===== config.mk =====
export PLATFORM = ihp-sg13g2
export DESIGN_NAME = rssi_agc_ctrl
export DESIGN_NICKNAME = d
export VERILOG_FILES = /design/src/rtl/rssi_agc_pkg.sv /design/src/rtl/rssi_rdy_watchdog.sv /design/src/rtl/rssi_agc_ctrl.sv
export SDC_FILE = /design/constraint.sdc
export NUM_CORES = 1
export LEC_CHECK = 0
export BUFFER_PORTS_ARGS = -buffer_cell sg13g2_buf_2
export CAP_MARGIN = 20
export CELL_PAD_IN_SITES_DETAIL_PLACEMENT = 0
export CELL_PAD_IN_SITES_GLOBAL_PLACEMENT = 1
export CORE_ASPECT_RATIO = 0.8
export CORE_MARGIN = 18
export CORE_UTILIZATION = 51
export CTS_CLUSTER_DIAMETER = 80
export DETAILED_ROUTE_END_ITERATION = 10
export GPL_TIMING_DRIVEN = 0
export MAX_ROUTING_LAYER = Metal4
export PLACE_DENSITY_LB_ADDON = 0.1
export SLEW_MARGIN = 20
export SYNTH_ARGS = -nofsm -noshare
export SYNTH_HDL_FRONTEND = slang
export SYNTH_SLANG_ARGS = --single-unit

===== constraint.sdc =====
create_clock -name clk -period 3.5 [get_ports clk]
set_input_delay 0.7 -clock clk [delete_from_list [all_inputs] [get_ports clk]]
set_output_delay 0.7 -clock clk [all_outputs]
set_load 0.02 [all_outputs]

===== src/rtl/rssi_agc_pkg.sv =====
`default_nettype none
// ============================================================================
//  Module : rssi_agc_pkg
//  Purpose: Shared definitions for the RSSI gain controller. Holds the FSM
//           state encoding, the debug state-code width and the helpers that
//           derive the hysteresis exit thresholds used while locked.
//  Ports  : none (package)
//  Rev    : 1.0  initial release
// ============================================================================
package rssi_agc_pkg;

  localparam int STATE_W = 3;

  typedef enum logic [STATE_W-1:0] {
    ST_IDLE    = 3'd0,
    ST_SETTLE  = 3'd1,
    ST_MEASURE = 3'd2,
    ST_ADJUST  = 3'd3,
    ST_LOCKED  = 3'd4
  } state_t;

  // Lower exit threshold, clamped at 0. The 9-bit difference keeps the
  // borrow visible so a large hysteresis cannot wrap to a high threshold.
  function automatic logic [7:0] exit_lo(input logic [7:0] tgt_lo,
                                         input logic [7:0] hyst);
    logic [8:0] diff;
    diff = {1'b0, tgt_lo} - {1'b0, hyst};
    return diff[8] ? 8'd0 : diff[7:0];
  endfunction

  // Upper exit threshold, clamped at 255 via the 9-bit carry.
  function automatic logic [7:0] exit_hi(input logic [7:0] tgt_hi,
                                         input logic [7:0] hyst);
    logic [8:0] sum;
    sum = {1'b0, tgt_hi} + {1'b0, hyst};
    return sum[8] ? 8'hFF : sum[7:0];
  endfunction

endpackage
`default_nettype wire


===== src/rtl/rssi_rdy_watchdog.sv =====
`default_nettype none
// ============================================================================
//  Module : rssi_rdy_watchdog
//  Purpose: Loss-of-signal timer. Reloads on every estimate strobe and while
//           not running; counts down while running and emits a one-cycle
//           expire pulse on the TIMEOUT-th clock without a strobe.
//  Ports  : clk    - system clock
//           rst_n  - asynchronous active-low reset
//           clear  - estimate strobe seen; reload (wins over expiry)
//           run    - controller is in a watched state
//           expire - one-cycle timeout pulse (combinational from counter)
//  Rev    : 1.0  initial release
// ============================================================================
module rssi_rdy_watchdog #(
  parameter int TIMEOUT = 50000
) (
  input  logic clk,
  input  logic rst_n,
  input  logic clear,
  input  logic run,
  output logic expire
);

  localparam int CNT_W = $clog2(TIMEOUT + 1);
  localparam logic [CNT_W-1:0] RELOAD = CNT_W'(TIMEOUT);
  localparam logic [CNT_W-1:0] LAST   = CNT_W'(1);

  logic [CNT_W-1:0] cnt;

  // cnt==1 means this edge completes TIMEOUT clocks since the last reload.
  assign expire = run && !clear && (cnt == LAST);

  // Reloading on expiry lets the controller keep re-arming while the signal
  // stays absent.
  always_ff @(posedge clk or negedge rst_n) begin
    if (!rst_n) begin
      cnt <= RELOAD;
    end else if (clear || !run || expire) begin
      cnt <= RELOAD;
    end else begin
      cnt <= cnt - LAST;
    end
  end

endmodule
`default_nettype wire


===== src/rtl/rssi_agc_ctrl.sv =====
`default_nettype none
// ============================================================================
//  Module : rssi_agc_ctrl
//  Purpose: Closed-loop front-end gain controller. Steps the gain code one
//           LSB per averaged RSSI estimate until the estimate lies inside
//           [TGT_LO,TGT_HI], locks after LOCK_CNT in-window estimates and
//           holds with hysteresis. Discards SETTLE_CNT estimates after each
//           gain change; a watchdog forces full gain on loss of signal.
//  Ports  : clk, rst_n        - clock, asynchronous active-low reset
//           enable            - level enable; low forces IDLE
//           rssi, rssi_rdy    - averaged RSSI and its one-cycle strobe
//           gain, gain_upd    - registered gain code, pulse on change
//           locked            - loop locked
//           sat_lo, sat_hi    - gain pinned at a rail, RSSI still outside
//           no_sig            - watchdog expired, clears on next strobe
//           state_o           - current state code (debug)
//  Rev    : 1.0  initial release
// ============================================================================
module rssi_agc_ctrl
  import rssi_agc_pkg::*;
#(
  parameter int         GAIN_W     = 4,
  parameter int         GAIN_INIT  = 8,
  parameter int         GAIN_MAX   = 15,
  parameter logic [7:0] TGT_LO     = 8'd96,
  parameter logic [7:0] TGT_HI     = 8'd160,
  parameter logic [7:0] HYST       = 8'd16,
  parameter int         SETTLE_CNT = 64,
  parameter int         LOCK_CNT   = 4,
  parameter int         TIMEOUT    = 50000
) (
  input  logic               clk,
  input  logic               rst_n,
  input  logic               enable,
  input  logic [7:0]         rssi,
  input  logic               rssi_rdy,
  output logic [GAIN_W-1:0]  gain,
  output logic               gain_upd,
  output logic               locked,
  output logic               sat_lo,
  output logic               sat_hi,
  output logic               no_sig,
  output logic [STATE_W-1:0] state_o
);

  localparam int SC_W = $clog2(SETTLE_CNT + 1);
  localparam int LC_W = $clog2(LOCK_CNT + 1);

  localparam logic [GAIN_W-1:0] G_INIT  = GAIN_W'(GAIN_INIT);
  localparam logic [GAIN_W-1:0] G_MAX   = GAIN_W'(GAIN_MAX);
  localparam logic [GAIN_W-1:0] G_ONE   = GAIN_W'(1);
  localparam logic [GAIN_W-1:0] G_ZERO  = '0;
  localparam logic [SC_W-1:0]   SC_LAST = SC_W'(SETTLE_CNT - 1);
  localparam logic [SC_W-1:0]   SC_ONE  = SC_W'(1);
  localparam logic [LC_W-1:0]   LC_LAST = LC_W'(LOCK_CNT - 1);
  localparam logic [LC_W-1:0]   LC_ONE  = LC_W'(1);
  localparam logic [7:0]        LO_X    = exit_lo(TGT_LO, HYST);
  localparam logic [7:0]        HI_X    = exit_hi(TGT_HI, HYST);

  state_t            state, state_nxt;
  logic [GAIN_W-1:0] gain_nxt;
  logic              gain_upd_nxt, locked_nxt, sat_lo_nxt, sat_hi_nxt, no_sig_nxt;
  logic [SC_W-1:0]   settle_cnt, settle_cnt_nxt;
  logic [LC_W-1:0]   lock_cnt, lock_cnt_nxt;
  logic              wd_run, wd_expire;

  assign wd_run = enable && ((state == ST_SETTLE) || (state == ST_MEASURE) ||
                             (state == ST_LOCKED));

  rssi_rdy_watchdog #(
    .TIMEOUT (TIMEOUT)
  ) u_watchdog (
    .clk    (clk),
    .rst_n  (rst_n),
    .clear  (rssi_rdy),
    .run    (wd_run),
    .expire (wd_expire)
  );

  always_ff @(posedge clk or negedge rst_n) begin
    if (!rst_n) begin
      state      <= ST_IDLE;
      gain       <= G_INIT;
      gain_upd   <= 1'b0;
      locked     <= 1'b0;
      sat_lo     <= 1'b0;
      sat_hi     <= 1'b0;
      no_sig     <= 1'b0;
      settle_cnt <= '0;
      lock_cnt   <= '0;
    end else begin
      state      <= state_nxt;
      gain       <= gain_nxt;
      gain_upd   <= gain_upd_nxt;
      locked     <= locked_nxt;
      sat_lo     <= sat_lo_nxt;
      sat_hi     <= sat_hi_nxt;
      no_sig     <= no_sig_nxt;
      settle_cnt <= settle_cnt_nxt;
      lock_cnt   <= lock_cnt_nxt;
    end
  end

  always_comb begin
    state_nxt      = state;
    gain_nxt       = gain;
    locked_nxt     = locked;
    sat_lo_nxt     = sat_lo;
    sat_hi_nxt     = sat_hi;
    no_sig_nxt     = no_sig;
    settle_cnt_nxt = settle_cnt;
    lock_cnt_nxt   = lock_cnt;

    if (!enable) begin
      // Disable overrides every other event on this edge.
      state_nxt      = ST_IDLE;
      gain_nxt       = G_INIT;
      locked_nxt     = 1'b0;
      sat_lo_nxt     = 1'b0;
      sat_hi_nxt     = 1'b0;
      no_sig_nxt     = 1'b0;
      settle_cnt_nxt = '0;
      lock_cnt_nxt   = '0;
    end else begin
      case (state)
        ST_IDLE: begin
          state_nxt      = ST_SETTLE;
          settle_cnt_nxt = '0;
        end

        ST_ADJUST: begin
          // A strobe arriving here is dropped: the estimate predates the step.
          state_nxt      = ST_SETTLE;
          settle_cnt_nxt = '0;
          lock_cnt_nxt   = '0;
          sat_lo_nxt     = 1'b0;
          sat_hi_nxt     = 1'b0;
        end

        ST_SETTLE, ST_MEASURE, ST_LOCKED: begin
          if (rssi_rdy) begin
            no_sig_nxt = 1'b0;
            if (state == ST_SETTLE) begin
              settle_cnt_nxt = settle_cnt + SC_ONE;
              if (settle_cnt == SC_LAST) begin
                state_nxt    = ST_MEASURE;
                lock_cnt_nxt = '0;
              end
            end else if ((state == ST_MEASURE && rssi < TGT_LO) ||
                         (state == ST_LOCKED  && rssi < LO_X)) begin
              locked_nxt = 1'b0;
              if (gain < G_MAX) begin
                gain_nxt  = gain + G_ONE;
                state_nxt = ST_ADJUST;
              end else begin
                sat_lo_nxt   = 1'b1;
                lock_cnt_nxt = '0;
                state_nxt    = ST_MEASURE;
              end
            end else if ((state == ST_MEASURE && rssi > TGT_HI) ||
                         (state == ST_LOCKED  && rssi > HI_X)) begin
              locked_nxt = 1'b0;
              if (gain > G_ZERO) begin
                gain_nxt  = gain - G_ONE;
                state_nxt = ST_ADJUST;
              end else begin
                sat_hi_nxt   = 1'b1;
                lock_cnt_nxt = '0;
                state_nxt    = ST_MEASURE;
              end
            end else if (state == ST_MEASURE) begin
              sat_lo_nxt   = 1'b0;
              sat_hi_nxt   = 1'b0;
              lock_cnt_nxt = lock_cnt + LC_ONE;
              if (lock_cnt == LC_LAST) begin
                state_nxt  = ST_LOCKED;
                locked_nxt = 1'b1;
              end
            end
            // Locked and inside the hysteresis band: hold everything.
          end else if (wd_expire) begin
            // Lost signal: open the front end fully and keep re-settling.
            no_sig_nxt     = 1'b1;
            locked_nxt     = 1'b0;
            gain_nxt       = G_MAX;
            state_nxt      = ST_SETTLE;
            settle_cnt_nxt = '0;
            lock_cnt_nxt   = '0;
          end
        end

        default: begin
          state_nxt = ST_IDLE;
          gain_nxt  = G_INIT;
        end
      endcase
    end

    // Pulse exactly on the first cycle the register shows a new code.
    gain_upd_nxt = (gain_nxt != gain);
  end

  assign state_o = state;

endmodule
`default_nettype wire

======== After elaboration in Yosys (flattened, before gate mapping) ========
Cells that the tools add are included.
word-level totals
  bits in registers ....................... 38
  word-level logic and storage cells ...... 142
  input port bits ......................... 12
cells by class
  eq/ne operators ......................... 30
  $add $sub $neg .......................... 5
  multiplexer cells ....................... 66
  reduce and logical (&&, ||, !) cells .... 25
  $lt $le $gt $ge ......................... 6
operator list
  kind                                                                          count
  3-bit two-way mux                                                             19
  4-bit two-way mux                                                             8
  1-bit two-way mux                                                             28
  7-bit two-way mux                                                             4
  4-bit != test, second input constant                                          6
  7-bit != test, second input constant                                          3
  6-bit AND reduction                                                           3
  16-bit by 1-bit == test with 1-bit output, second input constant              1
  8-bit greater-than comparator, second input constant                          2
  8-bit by 7-bit less-than comparator with 1-bit output, second input constant  2
  16-bit two-way mux                                                            1
  16-bit by 1-bit subtractor with 16-bit output, second input constant          1
  7-bit case mux with 2 select lines                                            1
  3-bit != test, second input constant                                          4
  3-bit case mux with 2 select lines                                            2
  5-bit by 2-bit != test with 1-bit output, second input constant               2
  3-bit by 2-bit == test with 1-bit output, second input constant               3
  4-bit case mux with 2 select lines                                            1
  7-bit by 1-bit adder with 7-bit output, second input constant                 1
  7-bit by 6-bit == test with 1-bit output, second input constant               1
  1-bit logical AND                                                             7
  1-bit logical OR                                                              6
  3-bit by 1-bit != test with 1-bit output, second input constant               2
  6-bit != test, second input constant                                          1
  21 further kinds                                                              23

======== Longest topological paths before layout ========
Gate-level depths: netlist of the first run.
  depth after elaboration ................. 11
  mapped depth ............................ 9
  mapped depth without buffers ............ 7

======== Cells and area by module ========
A second synthesis of the first run with hierarchy kept.
second synthesis, totals
  cell total of the unflattened synthesis .. 341
  area, all modules ....................... 4905.9 um^2
by module, submodules not included
  module             cells an instance  area each (um^2)  times used
  rssi_agc_ctrl      260                3363.7            1
  rssi_rdy_watchdog  81                 1542.2            1

======== Worst setup path after synthesis of the first run ========
Ideal clock, no wire load.
  path type ............................... input -> register
  start ................................... in rssi[2]
  end ..................................... reg state[0], in the netlist state_o[0]
  library setup time ...................... 119 ps
  slack ................................... 1712 ps
  arrival time ............................ 1669 ps
  stages .................................. 7
  cell sequence ........................... nor4_1 -> nor2b_1 -> a221oi_1 -> o21ai_1 -> o21ai_1 -> a21oi_1 -> a21o_1
between the ends
  word-level cells in the longest chain between the ends .. 9
  elaborated cells on any way between the ends .. 19
  classes of those cells .................. order compare (4); eq/ne (2); mux (6); reduce/logical (7)
ends and longest elaborated chain
  element                                           RTL line                                    RTL
  start, declared                                   rssi_agc_ctrl.sv:35                         input logic [7:0] rssi,
  8-bit greater-than comparator (on tied branches)  rssi_agc_ctrl.sv:160, rssi_agc_ctrl.sv:161
  1-bit logical AND (on tied branches)              rssi_agc_ctrl.sv:160, rssi_agc_ctrl.sv:161
  1-bit logical OR                                  rssi_agc_ctrl.sv:160                        end else if ((state == ST_MEASURE && rssi > TGT_HI) ||
  3-bit two-way mux                                 rssi_agc_ctrl.sv:160
  3-bit two-way mux                                 rssi_agc_ctrl.sv:149                        end else if ((state == ST_MEASURE && rssi < TGT_LO) ||
  3-bit two-way mux                                 rssi_agc_ctrl.sv:143                        if (state == ST_SETTLE) begin
  3-bit two-way mux                                 rssi_agc_ctrl.sv:141                        if (rssi_rdy) begin
  3-bit case mux with 2 select lines                rssi_agc_ctrl.sv:125                        case (state)
  3-bit two-way mux                                 rssi_agc_ctrl.sv:114                        if (!enable) begin
  end signal, assigned                              rssi_agc_ctrl.sv:92                         state <= state_nxt;
  end, declared                                     rssi_agc_ctrl.sv:60                         state_t state, state_nxt;
Several ways; a longest one is shown, not always the timed one.
A chain may end at the register's enable or synchronous reset.

======== Worst setup path in the final report of the first run ========
  start ................................... reg state[1], in the netlist state_o[1]
  end ..................................... reg u_watchdog.cnt[13]
between the ends
  word-level cells in the longest chain between the ends .. 8
  elaborated cells on any way between the ends .. 12
  classes of those cells .................. eq/ne (3); mux (1); reduce/logical (8)
ends and longest elaborated chain
  element                                                                                               RTL line                                          RTL
  3-bit by 1-bit == test with 1-bit output or 3-bit by 2-bit == test with 1-bit output (tied branches)  rssi_agc_ctrl.sv:67                               assign wd_run = enable && ((state == ST_SETTLE) || (state == ST_MEASURE) ||
  1-bit logical OR                                                                                      rssi_agc_ctrl.sv:67
  1-bit logical OR *                                                                                    rssi_agc_ctrl.sv:67
  1-bit logical AND *                                                                                   rssi_agc_ctrl.sv:67
  1-bit logical NOT or 1-bit logical AND (tied branches)                                                rssi_rdy_watchdog.sv:38, rssi_rdy_watchdog.sv:31
  1-bit logical OR or 1-bit logical AND (tied branches)                                                 rssi_rdy_watchdog.sv:38, rssi_rdy_watchdog.sv:31
  1-bit logical OR *                                                                                    rssi_rdy_watchdog.sv:38                           end else if (clear || !run || expire) begin
  16-bit two-way mux *                                                                                  rssi_rdy_watchdog.sv:38
  end signal, assigned                                                                                  rssi_rdy_watchdog.sv:41                           cnt <= cnt - LAST;
  end, declared                                                                                         rssi_rdy_watchdog.sv:28                           logic [CNT_W-1:0] cnt;
Every way passes the cells marked *; elsewhere a longest branch is shown, timed or not.

==> impl_results.md, run 1 <==
* Run status: completed
* CORE AREA at 8310 um2
* Synth warnings at 1
* Post-DP HPWL at 6570 um
* Total number of H-tree levels at 3
* # nets final at 372
* Most common cell after layout, fill and taps aside: nor2_1
* Crit start category: register
* Cts bufs inserted at 9
* GPL Wtd Cong at 0.577
* Mapped Nets at 325
* WHS at 0.288 ns
* Cell Area, Synth at 4500 um2
* CTS Sinks at 38
* Buf/Inv on CP at 4
* Vias post-DR at 2307
* Primary FF master, synth: dfrbpq_1
* DRT iter0 DRCs at 98
* Total routed wirelength at 8500 um
* Setup TNS at 0 ns
* Layout area overhead at 9.84%
* Post-CTS sizing at 0
* CTS Buffer Depth at 2
* P per Cell Area at 240 nW/um2
* Max VDD drop at 2.80 mV
* Unique cell type count in the Yosys netlist at 32
* Row count at 21
* DRC viols at 0
* Crit-path cells: buf_16 > buf_1 > nor2b_1 > a22oi_1 > nor3_2 > nand2_1 > buf_2 > buf_1 > nor2_1
* Post-synthesis sequential area ratio at 0.414
* Placed cell count at 349
* Arr. time, crit path at 2.00 ns
* Total gr overflow at 0
* Required @ worst endpoint at 3.60 ns
* Share of cells above drive strength 1 at 0.103
* Crit. End Element: register
* Die area at 16900 um2
* Final setup viols at 0
* CP delay by family, top: simple AND/OR/NAND/NOR gates
* Pin count of the biggest net entering global routing at 9
* Worst Tran Pin Value at 0.322 ns
* CP max stage delay at 0.26 ns
* CTS tree: done
* Yosys reg bits at 38
* PortBufs at 22
* CTS Root Cell: buf_4
* Antenna violations before repair at 0
* Die width at 141 um
* Antenna Cells at 0
* Critical-path top delay cell: a22oi_1
* Tapcell Cnt at 0
* Metal4 WL post-DR at 177 um
* Vias in the first global route at 2344
* Worst-Skew Late Latency at 0.23 ns
* Fin cells at 360
* GR Util All Layers at 0.101
* Avg Inst Size Synth at 14.4 um2
* Fin. Hold Viols at 0
* Fin crit share at 0.543
* Wl on Metal2 at 4210 um
* Crit-path max FO at 8
* Max Slew Vio Count at 0
* Initial Util at 0.542
* DR WL Metal3 at 4120 um
* Vias per cell at 6.41
* Reg clk slew, reported paths at 0.05 ns
* Achievable Freq at 526 MHz
* # IOs at 24
* Initial DRT Pass Iterations at 4
* # Post-CTS Setup Buffers at 0
* Die height at 120 um
* Most common cell on crit path: buf_1
* # Max-Cap Violations at 0
* Max-fanout violation count at 0
* First-pass GRT wire length at 13900 um
* Routed len/inst at 23.6 um
* # hold bufs at CTS at 0
* HP Class: register to register
* Cell leakage power at 229 nW
* Tmin final at 1.90 ns
* Max_slew headroom at 0.871
* Critical path type: register to register
* ANT nets after route at 0
* Commonest non-fill, non-tap cells in the layout: 40 x nor2_1, 38 x o21ai_1, 38 x dfrbpq_1, 33 x nand2_1
* RSZ-0062 raised after global routing: false
* Cells after Synth at 313
* Clock Skew at 0.00884 ns
[final timing paths]
check                      startpoint                 end  slack [ns]  cells past startpoint
max                        state_o[1]  u_watchdog.cnt[13]        1.60                      9
max in group asynchronous       rst_n   u_watchdog.cnt[9]        2.07                      4
min                            locked              locked        0.29                      2
min reg2reg                    locked              locked        0.29                      2
min in group asynchronous       rst_n          state_o[0]        0.86                      2
max reg2reg                state_o[1]  u_watchdog.cnt[13]        1.60                      9
[state kept, by name (all words and copies together) (netlist names)]
name and count:
u_watchdog.cnt 16, settle_cnt 7, gain 4, lock_cnt 3
state_o 3, gain_upd 1, locked 1, no_sig 1
sat_hi 1, sat_lo 1
[per-stage QoR]
stage / cell area, um2 / setup WS (ns) / utilization / power, mW
final: 4940 / 1.60 / 0.595 / 1.19
after global placement: 4700 / 1.39 / 0.566 / 0.983
after CTS: 4940 / 1.59 / 0.595 / 1.19
after detailed placement: 4800 / 1.39 / 0.578 / 0.992
after floorplan: 4500 / 1.71 / - / 0.897
after global routing: 4940 / 1.41 / 0.595 / 1.25
[worst min-delay path, stage by stage (launching register included)]
cell      delay, ns
dfrbpq_1       0.18
inv_1          0.04
a22oi_1        0.04
[cells in the mapped netlist, types with 5 or more instances]
cell type  number  area (um2)
o21ai_1        38         345
a21o_1         11         140
xor2_1          6        87.1
inv_1          13        70.8
nand4_1         6        65.3
a221oi_1        7         102
nor3_1         13         118
and2_1          7        63.5
nor2_1         40         290
nor2b_1         5        45.4
dfrbpq_1       38        1860
nand3_1        13         118
or2_1           7        63.5
nand2b_1       10        90.7
nand2_1        33         240
a21oi_1        15         136
nor4_1          9        98.0
buf_1           9        65.3
xnor2_1         8         116
[cells by family (layout without fill, tap and decap cells)]
| kind of cell | Yosys count | in the layout | share of synthesized area |
|---|---|---|---|
| flip-flops | 38 | 38 | 0.414 |
| XOR/XNOR | 14 | 14 | 0.0452 |
| AO/OA/AOI/OAI | 75 | 75 | 0.170 |
| buffers and inverters | 25 | 72 | 0.0476 |
| AND/OR/NAND/NOR | 159 | 159 | 0.315 |
| multiplexers | 2 | 2 | 0.00807 |
[report_power, final]
group          internal, mW  switching, mW
Combinational         0.129          0.194
Clock                0.0959          0.102
Sequential            0.639         0.0282
[routing by layer]
| layer | global-route usage | share of wire |
|---|---|---|
| Metal3 | 0.130 | 0.48 |
| Metal2 | 0.163 | 0.49 |
| Metal4 | 0 | 0.021 |
| Metal5 | - | 0 |
[area by class of cell]
| type | instances | area, um2 |
|---|---|---|
| fill | 466 | 3370 |
| multi-input combinational | 250 | 2420 |
| sequential | 38 | 1860 |
| timing repair buffer | 36 | 301 |
| buffer | 12 | 143 |
| clock buffer | 9 | 131 |
| inverter | 13 | 70.8 |
| clock inverter | 2 | 10.9 |
(Power assumes the default switching activity.)
==> run 2: changes to the inputs <==
Settings changed: CORE_UTILIZATION 51 to 47.
Clock period 3.5 ns to 1.9 ns, I/O delays scaled along.
==> run 2 against run 1 <==
Compared with the run above: critical endpoint is now gain_upd; sequential share of layout area down 0.32 points; worst hold slack better by 0.0042 ns; global-route usage shrank 0.63 points; sequential power is 84% higher; highest routed layer unchanged; sequential cell count did not move; final cell count rose by 1.4%.
==> impl_results.md, run 2 (synthesis results as in run 1) <==
* RR Startpoint: state_o[1]
* CP max stage delay at 0.26 ns (about the same)
* WHS at 0.292 ns (+0.00419 ns)
* Run status: completed
* Max_slew headroom at 0.882 (+0.0101)
* Biggest regs: u_watchdog.cnt: 16 flops, settle_cnt: 7 flops, gain: 4 flops
* RSZ-0062 raised after global routing: false
* Die height at 124 um (+2.9%)
* Max Slew Vio Count at 0 (unchanged)
* Crit-path max FO at 8 (unchanged)
* Hold Startpoint: locked
* Worst-Skew Late Latency at 0.23 ns (about the same)
* CTS tree: done
* Required @ worst endpoint at 2.00 ns (-1.60 ns)
* Final setup viols at 0 (unchanged)
* Arr. time, crit path at 1.86 ns (-0.14 ns)
* Crit. End Element: register
* Vias per cell at 6.37 (-0.64%)
* Post-DP HPWL at 6640 um (+1.1%)
* Setup TNS at 0 ns (unchanged)
* Reg clk slew, reported paths at 0.04 ns (about the same)
* Critical path type: register to register
* Die width at 145 um (+3.1%)
* Flip-flop count of the largest register after layout at 16 (unchanged)
* ANT nets after route at 0 (unchanged)
* Tapcell Cnt at 0 (unchanged)
* Most common cell on crit path: buf_1
* GPL Wtd Cong at 0.564 (-2.3%)
* Worst Tran Pin Value at 0.297 ns (-0.0252 ns)
* Max-fanout violation count at 0 (unchanged)
* CTS Root Cell: buf_4
* Antenna Cells at 0 (unchanged)
* Total number of H-tree levels at 3 (unchanged)
* P per Cell Area at 443 nW/um2 (+84%)
* GR Util All Layers at 0.0946 (-0.00632)
* Commonest non-fill, non-tap cells in the layout: 40 x nor2_1, 38 x o21ai_1, 38 x dfrbpq_1, 32 x nand2_1, 27 x buf_1
* Achievable Freq at 566 MHz (+7.6%)
* Worst Hold Endpoint: locked
* Cell leakage power at 273 nW (+19%)
* CTS Sinks at 38 (unchanged)
* Routed len/inst at 23.7 um (+0.22%)
* Tmin final at 1.77 ns (-0.134 ns)
* Antenna violations before repair at 0 (unchanged)
* Fillers at 526 (+13%)
* # nets final at 377 (+1.3%)
* Max VDD drop at 4.02 mV (+44%)
* Crit-path cells: buf_16 > buf_1 > nor2b_1 > a22oi_1 > buf_1 > nand2b_1 > or4_1 > mux2_1 > nand4_1
* Die area at 18000 um2 (+6.1%)
* Row count at 22 (+4.8%)
* Fin crit share at 0.929 (+0.387)
* Critical-path top delay cell: or4_1
* Total gr overflow at 0 (unchanged)
* Initial DRT Pass Iterations at 4 (unchanged)
* Vias post-DR at 2324 (+0.74%)
* # Max-Cap Violations at 0 (unchanged)
* Fin. Hold Viols at 0 (unchanged)
* Crit start category: register
* HP Class: register to register
* CORE AREA at 9060 um2 (+9.1%)
* Most common cell after layout, fill and taps aside: nor2_1
* Multi-input gate area at 2430 um2 (+0.15%)
* Most flops, register: u_watchdog.cnt
* Vias in the first global route at 2425 (+3.5%)
* Total routed wirelength at 8640 um (+1.6%)
* PortBufs at 22 (unchanged)
* DRT iter0 DRCs at 89 (-9.2%)
* DRC viols at 0 (unchanged)
* Initial Util at 0.496 (-0.0451)
* Worst Reg2Reg Path Length in Cells at 9 (unchanged)
* Worst R2R End: gain_upd
* Reg-to-reg setup timing slack at 0.13 ns (-1.47 ns)
* Register area at 1860 um2 (unchanged)
* Share of cells above drive strength 1 at 0.107 (+0.00407)
* Clock Skew at 0.00435 ns (-0.00449 ns)
* # IOs at 24 (unchanged)
* Pin count of the biggest net entering global routing at 9 (unchanged)
* Layout area overhead at 10.8%
* Cts bufs inserted at 9 (unchanged)
* Hold path depth at 2 (unchanged)
* CTS Buffer Depth at 2 (unchanged)
* First-pass GRT wire length at 13900 um (+0.37%)
==> run 2: changes by cell type in the layout (fill, tap and decap cells not counted), sizes merged <==
cell / change
buf: +5
==> run 2: cell type report <==
cell class              instances  share of cell area
multi-input cells             250               0.487
flip-flops and latches         38               0.374
repair buffers                 41              0.0681
plain buffers                  12              0.0288
clock buffers                   9              0.0262
inverters                      13              0.0142
clock inverters                 2             0.00218
==> run 2: worst max-delay path: cells and delay by family (launching register included) <==
| kind | cells | cell delay, ns |
|---|---|---|
| AOI/OAI and AO/OA | 1 | 0.20 |
| buffers and inverters | 3 | 0.36 |
| DFF | 1 | 0.21 |
| muxes | 1 | 0.16 |
| and+or+nand+nor | 4 | 0.71 |
==> run 2: worst max path at each step <==
stage	endpoint	slack (ns)	from	cells past startpoint
3_3_place_gp	state_o[0]	0.05	rssi_rdy	7
6_report	gain_upd	0.13	state_o[1]	9
5_1_grt	sat_hi	0.001	state_o[1]	10
4_1_cts	u_watchdog.cnt[8]	0.02	state_o[1]	9
3_5_place_dp	u_watchdog.cnt[4]	0.05	state_o[1]	9
2_1_floorplan	state_o[0]	0.43	rssi[2]	7
==> run 2: per-stage QoR <==
step	cells	cell area (um2)	utilization	setup slack, ns	power [mW]
2_1_floorplan	313	4500	-	0.432	1.65
3_3_place_gp	335	4700	0.518	0.0547	1.82
3_5_place_dp	349	4800	0.530	0.0463	1.83
4_1_cts	360	4940	0.545	0.0243	2.20
5_1_grt	365	4980	0.550	0.00127	2.32
6_report	365	4980	0.550	0.134	2.21
==> run 2: where the power goes <==
part | switching [mW] | total, mW | internal, mW
Sequential | 0.0525 | 1.23 | 1.18
Combinational | 0.366 | 0.615 | 0.248
Clock | 0.187 | 0.364 | 0.177
==> run 2: timing repair <==
item	CTS	global route
setup buffers	0	5
gates resized for setup	0	2
setup endpoints to repair	0	15
hold buffers	0	0
==> run 2: layer usage <==
layer / wire [um] / global-route usage
Metal2: 4160 / 0.147
Metal3: 4350 / 0.127
Metal5: 0 / -
Metal4: 124 / 0
